## config.mk

```make
export PLATFORM = ihp-sg13g2
export DESIGN_NAME = uart_reg_target
export DESIGN_NICKNAME = d
export VERILOG_FILES = /design/src/rtl/uart_reg_target.sv
export SDC_FILE = /design/constraint.sdc
export NUM_CORES = 1
export LEC_CHECK = 0
export BUFFER_PORTS_ARGS = -buffer_cell sg13g2_buf_4
export CAP_MARGIN = 10
export CORE_MARGIN = 24
export CORE_UTILIZATION = 30
export CTS_CLUSTER_SIZE = 8
export DETAILED_ROUTE_END_ITERATION = 12
export MAX_ROUTING_LAYER = Metal4
export SLEW_MARGIN = 10
export SYNTH_ARGS = -nofsm -noshare
export SYNTH_HDL_FRONTEND = slang
export SYNTH_SLANG_ARGS = --single-unit
export TNS_END_PERCENT = 1
```

## constraint.sdc

```tcl
create_clock -name clk -period 3.3 [get_ports clk]
set_input_delay 0.66 -clock clk [delete_from_list [all_inputs] [get_ports clk]]
set_output_delay 0.66 -clock clk [all_outputs]
set_load 0.01 [all_outputs]
```

## src/rtl/uart_reg_target.sv

```systemverilog
// uart_reg_target: bus target for the uart_transaction bridge.
// Decodes MCmd/MAddr/MData, handshakes with a one-cycle SCmdAccept, and
// returns read data on SData/SResp after READ_LAT cycles. Holds an 8-bit
// register bank (reg 0 is a read-only ID). Writes are posted (no SResp).
//
// Ports:
//   clk, reset_n   clock, async active-low reset
//   MCmd[2:0]      000 idle, 001 write, 010 read (held until accepted)
//   MAddr[7:0]     register address
//   MData[7:0]     write data
//   SCmdAccept     one-cycle accept pulse
//   SData[7:0]     read data, non-zero only while SResp != 00
//   SResp[1:0]     00 none, 01 DVA, 11 ERR
//   reg_q          flat register contents, reg n at [8n+7:8n] (reg 0 slot reads 00)
//   reg_wr_pulse   one-cycle strobe on a committed write
//   reg_wr_addr    register index of the last committed write
//
// Build option: UART_REG_TARGET_ADDR_ERR_EN
//   defined     - reads of MAddr >= NUM_REGS return SResp=11/SData=00,
//                 writes there are accepted and dropped.
//   not defined - MAddr is taken modulo NUM_REGS (NUM_REGS a power of 2).
module uart_reg_target #(
   parameter int unsigned NUM_REGS    = 16,
   parameter logic [7:0]  ID_VALUE    = 8'hA5,
   parameter int unsigned ACCEPT_WAIT = 0,
   parameter int unsigned READ_LAT    = 1
) (
   input  logic                  clk,
   input  logic                  reset_n,
   input  logic [2:0]            MCmd,
   input  logic [7:0]            MAddr,
   input  logic [7:0]            MData,
   output logic                  SCmdAccept,
   output logic [7:0]            SData,
   output logic [1:0]            SResp,
   output logic [8*NUM_REGS-1:0] reg_q,
   output logic                  reg_wr_pulse,
   output logic [7:0]            reg_wr_addr
);

   localparam int unsigned CW   = 4;
   localparam int unsigned IDXW = (NUM_REGS > 1) ? $clog2(NUM_REGS) : 1;

   localparam logic [2:0] CMD_IDLE = 3'b000;
   localparam logic [2:0] CMD_WR   = 3'b001;
   localparam logic [2:0] CMD_RD   = 3'b010;

   localparam logic [1:0] RESP_NONE = 2'b00;
   localparam logic [1:0] RESP_DVA  = 2'b01;
   localparam logic [1:0] RESP_ERR  = 2'b11;

   typedef enum logic [2:0] {
      ST_IDLE   = 3'd0,
      ST_WAIT   = 3'd1,
      ST_ACCEPT = 3'd2,
      ST_RLAT   = 3'd3,
      ST_RESP   = 3'd4
   } state_t;

   state_t          state, state_d;
   logic [CW-1:0]   ctr, ctr_d;
   logic [2:0]      cmd_q, cmd_d;
   logic [7:0]      addr_q, addr_d;
   logic [7:0]      data_q, data_d;
   logic [7:0]      rdata_q, rdata_d;
   logic            rerr_q, rerr_d;

   logic            accept_d;
   logic [1:0]      sresp_d;
   logic [7:0]      sdata_d;
   logic            wr_pulse_d;
   logic [7:0]      wr_addr_d;

   logic [IDXW-1:0] idx_c;
   logic            in_range_c;
   logic            wr_en_c;
   logic [7:0]      rd_val_c;

   // Storage for regs 1..NUM_REGS-1; reg 0 has no storage (ID only).
   logic [NUM_REGS-1:1][7:0] bank_q;

   // Address decode and read mux on the latched command.
   always_comb begin
      idx_c = addr_q[IDXW-1:0];
`ifdef UART_REG_TARGET_ADDR_ERR_EN
      in_range_c = (32'(addr_q) < NUM_REGS);
`else
      in_range_c = 1'b1;
`endif
      rd_val_c = (idx_c == '0) ? ID_VALUE : bank_q[idx_c];
   end

`ifndef UART_REG_TARGET_ADDR_ERR_EN
   // Upper address bits alias onto the bank when out-of-range checking is off.
   logic unused_addr;
   assign unused_addr = ^addr_q;
`endif

   // Next-state and registered-output logic.
   always_comb begin
      state_d    = state;
      ctr_d      = ctr;
      cmd_d      = cmd_q;
      addr_d     = addr_q;
      data_d     = data_q;
      rdata_d    = rdata_q;
      rerr_d     = rerr_q;
      wr_en_c    = 1'b0;
      wr_addr_d  = reg_wr_addr;
      accept_d   = 1'b0;
      wr_pulse_d = 1'b0;
      sresp_d    = RESP_NONE;
      sdata_d    = 8'h00;

      case (state)
         ST_IDLE: begin
            if (MCmd != CMD_IDLE) begin
               cmd_d  = MCmd;
               addr_d = MAddr;
               data_d = MData;
               // ctr counts the WAIT cycles remaining after the current one.
               if (ACCEPT_WAIT == 0) begin
                  state_d = ST_ACCEPT;
               end else begin
                  ctr_d   = CW'(ACCEPT_WAIT - 1);
                  state_d = ST_WAIT;
               end
            end
         end
         ST_WAIT: begin
            if (ctr == '0) state_d = ST_ACCEPT;
            else           ctr_d   = ctr - CW'(1);
         end
         ST_ACCEPT: begin
            state_d = ST_IDLE;
            if (cmd_q == CMD_WR) begin
               wr_en_c = in_range_c && (idx_c != '0);
               if (wr_en_c) wr_addr_d = 8'(idx_c);
            end else if (cmd_q == CMD_RD) begin
               // Capture now so later writes cannot change the returned value.
               rerr_d  = !in_range_c;
               rdata_d = in_range_c ? rd_val_c : 8'h00;
               if (READ_LAT <= 1) begin
                  state_d = ST_RESP;
               end else begin
                  ctr_d   = CW'(READ_LAT - 2);
                  state_d = ST_RLAT;
               end
            end
         end
         ST_RLAT: begin
            if (ctr == '0) state_d = ST_RESP;
            else           ctr_d   = ctr - CW'(1);
         end
         ST_RESP: begin
            state_d = ST_IDLE;
         end
         default: begin
            state_d = ST_IDLE;
         end
      endcase

      // Outputs are registered, so they are derived from the next state.
      accept_d   = (state_d == ST_ACCEPT);
      wr_pulse_d = wr_en_c;
      if (state_d == ST_RESP) begin
         sresp_d = rerr_d ? RESP_ERR : RESP_DVA;
         sdata_d = rdata_d;
      end
   end

   // State and output registers.
   always_ff @(posedge clk or negedge reset_n) begin
      if (!reset_n) begin
         state        <= ST_IDLE;
         ctr          <= '0;
         cmd_q        <= CMD_IDLE;
         addr_q       <= 8'h00;
         data_q       <= 8'h00;
         rdata_q      <= 8'h00;
         rerr_q       <= 1'b0;
         SCmdAccept   <= 1'b0;
         SResp        <= RESP_NONE;
         SData        <= 8'h00;
         reg_wr_pulse <= 1'b0;
         reg_wr_addr  <= 8'h00;
      end else begin
         state        <= state_d;
         ctr          <= ctr_d;
         cmd_q        <= cmd_d;
         addr_q       <= addr_d;
         data_q       <= data_d;
         rdata_q      <= rdata_d;
         rerr_q       <= rerr_d;
         SCmdAccept   <= accept_d;
         SResp        <= sresp_d;
         SData        <= sdata_d;
         reg_wr_pulse <= wr_pulse_d;
         reg_wr_addr  <= wr_addr_d;
      end
   end

   // Register bank: write commits at the end of the accept cycle.
   always_ff @(posedge clk or negedge reset_n) begin
      if (!reset_n) begin
         bank_q <= '0;
      end else if (wr_en_c) begin
         bank_q[idx_c] <= data_q;
      end
   end

   assign reg_q = {bank_q, 8'h00};

endmodule
```

==> flow_metrics.env, run 1 <==
export IMPL_reg2reg_from="state[1]"
export IMPL_worstSetupPathType="register to register"
export IMPL_reg2reg_depth=6
export IMPL_reg2reg_slack_ns=1.20
export IMPL_power_density_mw_per_mm2=512
export IMPL_cts_resized=0
export IMPL_cp_cell_sequence="nand2b_1 -> nor4_2 -> nand3b_1 -> nor2_1 -> buf_1 -> mux2_2"
export IMPL_wl_metal4_um=162
export IMPL_slowest_delay_ns=0.47
export IMPL_drive_above_1_share_pct=28.4
export IMPL_yosys_top_cells_area="dfrbpq_1 (59%), mux2_1 (17%), mux4_1 (3.8%)"
export IMPL_drv_fanout=1
export IMPL_cts_buffers=49
export IMPL_overflow=0
export IMPL_yosys_warnings=1
export IMPL_p_clk_share_pct=23.5
export IMPL_pin_count=169
export IMPL_diodes=0
export IMPL_yosysUniqueCellTypes=32
export IMPL_outcome="finished with violations"
export IMPL_die_area_mm2=0.0692
export IMPL_fin_skew_ns=0.0109
export IMPL_swShare_pct=24.9
export IMPL_setup_viol=0
export IMPL_place_congestion=0.646
export IMPL_nWellTaps=0
export IMPL_min_path_type="register to register"
export IMPL_internal_power_mw=6.77
export IMPL_fin_crit_sh_pct=63.6
export IMPL_comb_power_share_pct=28.7
export IMPL_cts_root_buf="buf_8"
export IMPL_io_buffers=152
export IMPL_fp_dieH_um=263
export IMPL_dp_hpwl_um=27000
export IMPL_syn_area_mm2=0.0139
export IMPL_syn2layout_area_growth_pct=26.9
export IMPL_yosys_area_top_type_share_pct=58.6
export IMPL_postRouteAntennaNets=0
export IMPL_max_slew_margin_pct=66.2
export IMPL_track_usage_pct=8.89
export IMPL_layout_cells_non_filler=817
export IMPL_vdd_ir_drop_max_mv=3.90
export IMPL_finalNetCount=834
export IMPL_cp_slowest_cell="nor2_1"
export IMPL_cp_max_fo=8
export IMPL_finalCriticalPeriod_ns=2.10
export IMPL_syn_avg_cell_area_um2=23.3
export IMPL_via_count=5130
export IMPL_initial_core_util_pct=30.5
export IMPL_clock_sinks=166
export IMPL_wl_metal2_um=17800
export IMPL_synth_seq_cells=166
export IMPL_timing_final_max_slew_violations=0
export IMPL_first_iter_violations=234
export IMPL_antenna_found_initial=0
export IMPL_hold_end="rerr_q"
export IMPL_violations="fanout limit"
export IMPL_arrival_ns=2.34
export IMPL_fmax_ghz=0.476
export IMPL_coreArea_mm2=0.0454
export IMPL_firstDrtPassIters=4
export IMPL_cts_hold_buf=0
export IMPL_first_global_vias=5669
export IMPL_path_clk_slew_ns=0.03
export IMPL_htree_levels=5
export IMPL_hold_viol_final=0
export IMPL_grt_max_degree=17
export IMPL_postCtsSetupRepairBufs=0
export IMPL_rows=56
export IMPL_drv_cap=0
export IMPL_synth_largest_area_cell="dfrbpq_1"
export IMPL_seq_area_frac_synth_pct=58.6
export IMPL_clockBufferDepth=3
export IMPL_netlist_instances=595
export IMPL_rr_endpoint="reg_q[119]"
export IMPL_fin_tns_setup_ns=0
export IMPL_drt_wl_total_um=33800
export IMPL_cp_required_ns=3.54
export IMPL_switching_power_mw=2.24
export IMPL_via_per_inst=6.28
export IMPL_start_kind="register"
export IMPL_cp_end_kind="register"
export IMPL_grt_pass1_wl_um=48100
export IMPL_drc=0
export IMPL_metal3WireLength_um=15900
export IMPL_wl_per_cell_um=41.4
export IMPL_die_w_um=263
export IMPL_clock_latency_ns=0.37
export IMPL_p_leak_nw=1880
export IMPL_pre_cts_ws_ns=1.22
export IMPL_hp_start="rerr_q"
export IMPL_dp_cells=762
export IMPL_whs_path_depth=1
export IMPL_worst_pin_slew_ns=0.846
export IMPL_tritoncts="built"
export IMPL_sequentialPowerShare_pct=47.8
export IMPL_rsz0062_at_grt="false"
export IMPL_finalWorstSetupSlack_ns=1.20
-- routing by layer --
layer,part of all wire (%),GRT usage (%)
Metal5,0,-
Metal2,53,15.2
Metal4,0.48,0
Metal3,47,11.0
-- area by class of cell --
| class | instances | area (um^2) |
|---|---|---|
| Multi-Input combinational cell | 342 | 5010 |
| Timing Repair Buffer | 225 | 2740 |
| Tie cell | 12 | 87.1 |
| Fill cell | 2711 | 27800 |
| Sequential cell | 166 | 8130 |
| Clock buffer | 49 | 1500 |
| Clock inverter | 6 | 32.7 |
| Inverter | 17 | 92.5 |
-- critical path, delay by kind of cell (launching register included) --
family	cells	cell delay, ns
muxes	1	0.20
DFF	1	0.23
buffers and inverters	1	0.23
and+or+nand+nor	4	1.31
-- state kept, by name (all words and copies together) (netlist names) --
signal	flops
reg_q	120
SData	8
data_q	8
rdata_q	8
addr_q	4
ctr	4
reg_wr_addr	4
cmd_q	3
SResp	2
state	2
SCmdAccept	1
reg_wr_pulse	1
rerr_q	1
-- cell usage in the layout (no fill, tap or decap), types with 2 or more instances in the layout --
cell      Yosys  layout
nor3_2        2       2
buf_4         4     152
nand4_1       6       6
o21ai_1      21      21
a21oi_1      32      32
nor4_2        2       2
nand3b_1      4       4
tielo         1      12
buf_8         5      33
mux2_1      130     130
a221oi_1      3       3
nor2_1       26      26
nand3_1       4       4
nand2_1      14      14
nor4_1        7       7
mux2_2       24      24
mux4_1       14      14
a22oi_1       7       7
dfrbpq_1    166     166
buf_1        52      73
inv_1        17      23
nand2b_1      9       9
nor2b_1      22      22
and2_1        4       4
nor3_1        5       5
buf_16        0      16
-- cell families after synthesis --
logic type / count (synthesis) / share of synthesized area (%)
AO/OA/AOI/OAI: 64 / 4.42
flip-flops: 166 / 58.6
AND/OR/NAND/NOR: 109 / 7.29
other: 1 / 0.0523
multiplexers: 168 / 24.3
buffers and inverters: 86 / 5.18
XOR/XNOR: 1 / 0.105
-- synth_stat cells (all sizes together) --
| cell type | number |
|---|---|
| inv | 17 |
| a21o | 1 |
| mux4 | 14 |
| nor3 | 7 |
| or2 | 1 |
| a22oi | 7 |
| nor4 | 9 |
| nand3 | 4 |
| nor2 | 26 |
| nand3b | 4 |
| or3 | 1 |
| a221oi | 3 |
| and2 | 4 |
| nand2b | 10 |
| tielo | 1 |
| buf | 69 |
| a21oi | 32 |
| xnor2 | 1 |
| mux2 | 154 |
| o21ai | 21 |
| and3 | 1 |
| nand4 | 6 |
| dfrbpq | 166 |
| nor2b | 22 |
| nand2 | 14 |
-- how the worst max path moves through the flow --
stage / startpoint / to / slack, ns / cells past startpoint
global placement: SResp[0] / reg_q[119] / 1.25 / 6
global route: state[1] / reg_q[119] / 0.97 / 6
finish: state[1] / reg_q[119] / 1.20 / 6
floorplan: MCmd[1] / addr_q[0] / 1.81 / 5
CTS: SResp[0] / reg_q[119] / 1.20 / 6
detailed placement: state[1] / reg_q[119] / 1.22 / 6
-- per-stage QoR --
step / power [mW] / hold WS, ns / util [%] / instance area (um^2)
4_1_cts: 9.08 / 0.275 / 38.7 / 17600
3_5_place_dp: 6.96 / 0.263 / 35.4 / 16100
6_report: 9.02 / 0.275 / 38.7 / 17600
5_1_grt: 9.42 / 0.287 / 38.7 / 17600
3_3_place_gp: 6.93 / 0.262 / 35.4 / 16100
2_1_floorplan: 5.58 / 0.252 / - / 13900
-- power by group through the flow --
stage	combinational [mW]	clock, mW	sequential, mW
floorplan	1.32	0	4.26
global placement	2.60	0	4.33
detailed placement	2.62	0	4.34
CTS	2.63	2.13	4.32
global route	2.79	2.23	4.40
finish	2.59	2.12	4.31
(Power assumes the default switching activity.)
==> run 2: changes to the inputs <==
clock period = 2.1 ns   (was 3.3 ns; I/O delays follow)
==> flow_metrics.env, run 2 (synthesis results as in run 1) <==
export IMPL_tritoncts="built"
export IMPL_violations="fanout limit"
export IMPL_cts_buffers=49
export IMPL_first_global_vias=5767
export IMPL_worst_pin_slew_ns=0.431
export IMPL_crit_buf_inv=1
export IMPL_cts_resized=0
export IMPL_cp_cell_sequence="nand2b_1 -> nor4_2 -> nand3b_1 -> nor2_1 -> buf_1 -> mux2_1"
export IMPL_clock_sinks=166
export IMPL_die_w_um=263
export IMPL_cp_slowest_cell="buf_1"
export IMPL_drv_cap=0
export IMPL_clockBufferDepth=3
export IMPL_total_power_mw=14.2
export IMPL_power_density_mw_per_mm2=797
export IMPL_whs_path_depth=3
export IMPL_final_cell_mix="dfrbpq_1 (166), buf_4 (154), mux2_1 (130), buf_1 (78), buf_8 (34)"
export IMPL_htree_levels=5
export IMPL_p_leak_nw=1870
export IMPL_start_kind="register"
export IMPL_first_iter_violations=155
export IMPL_firstDrtPassIters=4
export IMPL_initial_core_util_pct=30.5
export IMPL_rr_endpoint="reg_q[47]"
export IMPL_hp_start="MAddr[2]"
export IMPL_cp_max_fo=8
export IMPL_drv_fanout=1
export IMPL_cp_end_kind="register"
export IMPL_diodes=0
export IMPL_outcome="finished with violations"
export IMPL_via_per_inst=6.13
export IMPL_overflow=0
export IMPL_drt_wl_total_um=33200
export IMPL_pin_count=169
export IMPL_reg2reg_from="state[1]"
export IMPL_grt_pass1_wl_um=47500
export IMPL_coreArea_mm2=0.0454
export IMPL_hold_viol_final=0
export IMPL_final_util_pct=39.2
export IMPL_syn2layout_area_growth_pct=28.4
export IMPL_mostFrequentLayoutCell="dfrbpq_1"
export IMPL_max_slew_margin_pct=82.8
export IMPL_fin_tns_setup_ns=0
export IMPL_rsz0062_at_grt="false"
export IMPL_cts_hold_buf=0
export IMPL_io_buffers=152
export IMPL_fin_skew_ns=0.00562
export IMPL_vdd_ir_drop_max_mv=10.7
export IMPL_drc=0
export IMPL_cts_root_buf="buf_8"
export IMPL_rows=56
export IMPL_dp_hpwl_um=26900
export IMPL_whs_ns=0.221
export IMPL_path_clk_slew_ns=0.03
export IMPL_timing_final_max_slew_violations=0
export IMPL_track_usage_pct=8.79
export IMPL_slowest_delay_ns=0.31
export IMPL_fmax_ghz=0.594
export IMPL_reg2reg_slack_ns=0.42
export IMPL_die_area_mm2=0.0692
export IMPL_nWellTaps=0
export IMPL_arrival_ns=1.93
export IMPL_antenna_found_initial=0
export IMPL_hold_end="addr_q[2]"
export IMPL_place_congestion=0.654
export IMPL_fin_crit_sh_pct=80.2
export IMPL_wl_per_cell_um=39.6
export IMPL_setup_viol=0
export IMPL_drive_above_1_share_pct=29.6
export IMPL_postRouteAntennaNets=0
export IMPL_worstSetupPathType="register to register"
export IMPL_reg2reg_depth=6
export IMPL_cpLargestDelayFamily="simple AND/OR/NAND/NOR gates"
export IMPL_grt_max_degree=17
export IMPL_cp_required_ns=2.35
export IMPL_finalCriticalPeriod_ns=1.68
export IMPL_largest_register_ffs=120
export IMPL_min_path_type="primary input to register"
export IMPL_postCtsSetupRepairBufs=0
export IMPL_finalNetCount=855
export IMPL_fp_dieH_um=263
export IMPL_via_count=5141
export IMPL_clock_latency_ns=0.37
[run 2: changes by cell type in the layout (fill, tap and decap cells not counted), sizes merged]
cell,change
buf,+21
[run 2: area by class of cell]
class	count	area (um^2)
fillers	2715	27600
flip-flops and latches	166	8130
multi-input cells	342	5010
repair buffers	246	2940
clock buffers	49	1500
inverters	17	92.5
tie cells	12	87.1
clock inverters	6	32.7
[run 2: worst reg2reg max path: stages, from the launching register on]
cell and delay (ns):
dfrbpq_1 0.23, nand2b_1 0.16, nor4_2 0.27, nand3b_1 0.27, nor2_1 0.10, buf_1 0.31, mux2_1 0.23
[run 2: power by group]
part / internal (mW) / switching [mW]
Clock: 2.27 / 1.03
Sequential: 6.06 / 0.722
Combinational: 2.37 / 1.74
Total: 10.7 / 3.49
[run 2: per-layer routing]
metal   vias up  GRT usage [%]  wire length, um  share of wire (%)
Metal1     2694              -                -                  -
Metal2     2384           15.1            17200                 52
Metal3       63           10.7            15500                 47
Metal4        0              0              508                1.5
Metal5        -              -                0                  0
[run 2: per-stage QoR]
step	instances	setup WS [ns]	cell area, um^2
after floorplan	606	0.740	13900
after global placement	783	0.460	16300
after detailed placement	783	0.421	16300
after CTS	838	0.414	17800
after global routing	838	0.247	17800
final	838	0.416	17800
[run 2: worst max-delay path by stage]
| stage | start | end | slack (ns) | cells past startpoint |
|---|---|---|---|---|
| floorplan | SResp[0] | reg_q[112] | 0.74 | 7 |
| global placement | state[1] | reg_q[43] | 0.46 | 6 |
| detailed placement | state[1] | reg_q[41] | 0.42 | 6 |
| CTS | state[1] | reg_q[40] | 0.41 | 6 |
| global route | state[1] | reg_q[40] | 0.25 | 6 |
| finish | state[1] | reg_q[47] | 0.42 | 6 |
==> run 3: changes to the inputs <==
clock period = 1.36 ns   (was 2.1 ns; I/O delays follow)
==> flow_metrics.env, run 3 (synthesis results as in run 1) <==
export IMPL_pre_cts_ws_ns=-0.0607
export IMPL_first_global_vias=5872
export IMPL_place_congestion=0.658
export IMPL_fin_tns_setup_ns=-0.0221
export IMPL_rsz0062_at_grt="true"
export IMPL_timing_final_max_slew_violations=0
export IMPL_hold_viol_final=0
export IMPL_multi_input_area_mm2=0.00505
export IMPL_layout_area_seq_mm2=0.00814
export IMPL_worst_pin_slew_ns=0.254
export IMPL_largest_register_ffs=120
export IMPL_overflow=0
export IMPL_drive_above_1_share_pct=33.8
export IMPL_cp_slowest_cell="dfrbpq_1"
export IMPL_outcome="finished with violations"
export IMPL_mostFrequentLayoutCell="dfrbpq_1"
export IMPL_final_cell_mix="dfrbpq_1 (164), buf_4 (162), mux2_1 (130), buf_1 (75), buf_8 (55)"
export IMPL_fmax_ghz=0.727
export IMPL_dp_hpwl_um=27600
export IMPL_drt_wl_total_um=34300
export IMPL_htree_levels=5
export IMPL_coreArea_mm2=0.0454
export IMPL_setup_viol=3
export IMPL_wl_metal2_um=18000
export IMPL_grt_pass1_wl_um=49300
export IMPL_critPathMostFrequentCell="buf_2"
export IMPL_wl_metal4_um=437
export IMPL_cp_cell_sequence="or2_2 -> nor4_2 -> buf_2 -> nand3b_1 -> buf_2 -> nor2_1 -> buf_8 -> buf_1 -> mux2_1"
export IMPL_layout_cells_non_filler=872
export IMPL_cts_hold_buf=0
export IMPL_initial_core_util_pct=30.5
export IMPL_postRouteAntennaNets=0
export IMPL_tritoncts="built"
export IMPL_arrival_ns=1.64
export IMPL_slowest_delay_ns=0.17
export IMPL_rows=56
export IMPL_cts_buffers=49
export IMPL_drc=0
export IMPL_pin_count=169
export IMPL_drv_cap=0
export IMPL_vdd_ir_drop_max_mv=29.7
export IMPL_nWellTaps=0
export IMPL_finalNetCount=889
export IMPL_clockBufferDepth=3
export IMPL_io_buffers=152
export IMPL_wl_per_cell_um=39.4
export IMPL_via_count=5343
export IMPL_violations="fanout limit, setup timing"
export IMPL_finalWorstSetupSlack_ns=-0.0153
export IMPL_grt_max_degree=17
export IMPL_start_kind="register"
export IMPL_diodes=0
export IMPL_p_leak_nw=1830
export IMPL_antenna_found_initial=0
export IMPL_fin_crit_sh_pct=101
export IMPL_nFillCells=2707
export IMPL_die_w_um=263
export IMPL_min_path_type="primary input to register"
export IMPL_fp_dieH_um=263
export IMPL_metal3WireLength_um=15900
export IMPL_cts_root_buf="buf_8"
export IMPL_first_iter_violations=225
export IMPL_path_clk_slew_ns=0.03
export IMPL_max_slew_margin_pct=89.9
export IMPL_via_per_inst=6.13
export IMPL_highest_layer="Metal4"
export IMPL_cp_max_fo=8
export IMPL_die_area_mm2=0.0692
export IMPL_finalCriticalPeriod_ns=1.38
export IMPL_drv_fanout=1
export IMPL_track_usage_pct=9.08
export IMPL_syn2layout_area_growth_pct=33.5
export IMPL_power_density_mw_per_mm2=1210
export IMPL_worstSetupPathType="register to register"
export IMPL_cp_required_ns=1.62
export IMPL_firstDrtPassIters=4
export IMPL_clock_latency_ns=0.38
export IMPL_fin_skew_ns=0.0154
export IMPL_clock_sinks=166
export IMPL_cp_end_kind="register"
export IMPL_dp_cells=814
==> run 3: changes by cell type in the layout (fill, tap and decap cells not counted), sizes merged <==
cell	change
buf	+34
==> run 3: worst paths after layout <==
kind / start / to / slack [ns] / cells after the start
worst max-delay path: SResp[0] / reg_q[106] / -0.02 / 9
worst min-delay path: MAddr[2] / addr_q[2] / 0.06 / 3
worst max register to register: SResp[0] / reg_q[106] / -0.02 / 9
worst min register to register: rerr_q / rerr_q / 0.28 / 1
max in group asynchronous: reset_n / reg_q[59] / 0.75 / 3
min in group asynchronous: reset_n / reg_q[63] / 0.23 / 2
==> run 3: power breakdown <==
part	internal (mW)	switching (mW)	total, mW
registers	9.36	1.18	10.5
clock network	3.50	1.61	5.11
logic	3.95	2.75	6.70
==> run 3: layout make-up <==
type                            instances  share of cell area (%)
Clock buffer                           49                    8.13
Clock inverter                          6                   0.176
Inverter                               17                   0.500
Multi-Input combinational cell        342                    27.3
Sequential cell                       166                    44.0
Tie cell                               12                   0.470
Timing Repair Buffer                  280                    19.5
==> run 3: routing by layer <==
layer / up-vias / global-route usage (%)
Metal4: 0 / 0.0626
Metal3: 60 / 10.9
Metal5: - / -
Metal2: 2510 / 15.7
Metal1: 2773 / -
==> run 3: stage by stage <==
| stage | instance area, um^2 | power (mW) | hold WS [ns] | util, % |
|---|---|---|---|---|
| after floorplan | 13900 | 13.6 | 0.252 | - |
| after global placement | 16900 | 17.3 | 0.263 | 37.1 |
| after detailed placement | 16900 | 17.4 | 0.281 | 37.1 |
| after CTS | 18400 | 22.5 | 0.0489 | 40.5 |
| after global routing | 18500 | 23.4 | 0.0103 | 40.8 |
| final | 18500 | 22.4 | 0.0623 | 40.8 |
==> run 3: repair_timing <==
| action | in CTS | in global routing |
|---|---|---|
| pin swaps | 0 | 2 |
| setup buffers | 0 | 3 |
| cloned | 0 | 0 |
| resized for setup | 2 | 14 |
| setup endpoints to repair | 24 | 132 |
==> run 3: critical path, delay by kind of cell (launching register included) <==
family / cells / cell delay [ns]
and+or+nand+nor: 4 / 0.48
buffers and inverters: 4 / 0.45
DFF: 1 / 0.17
muxes: 1 / 0.15
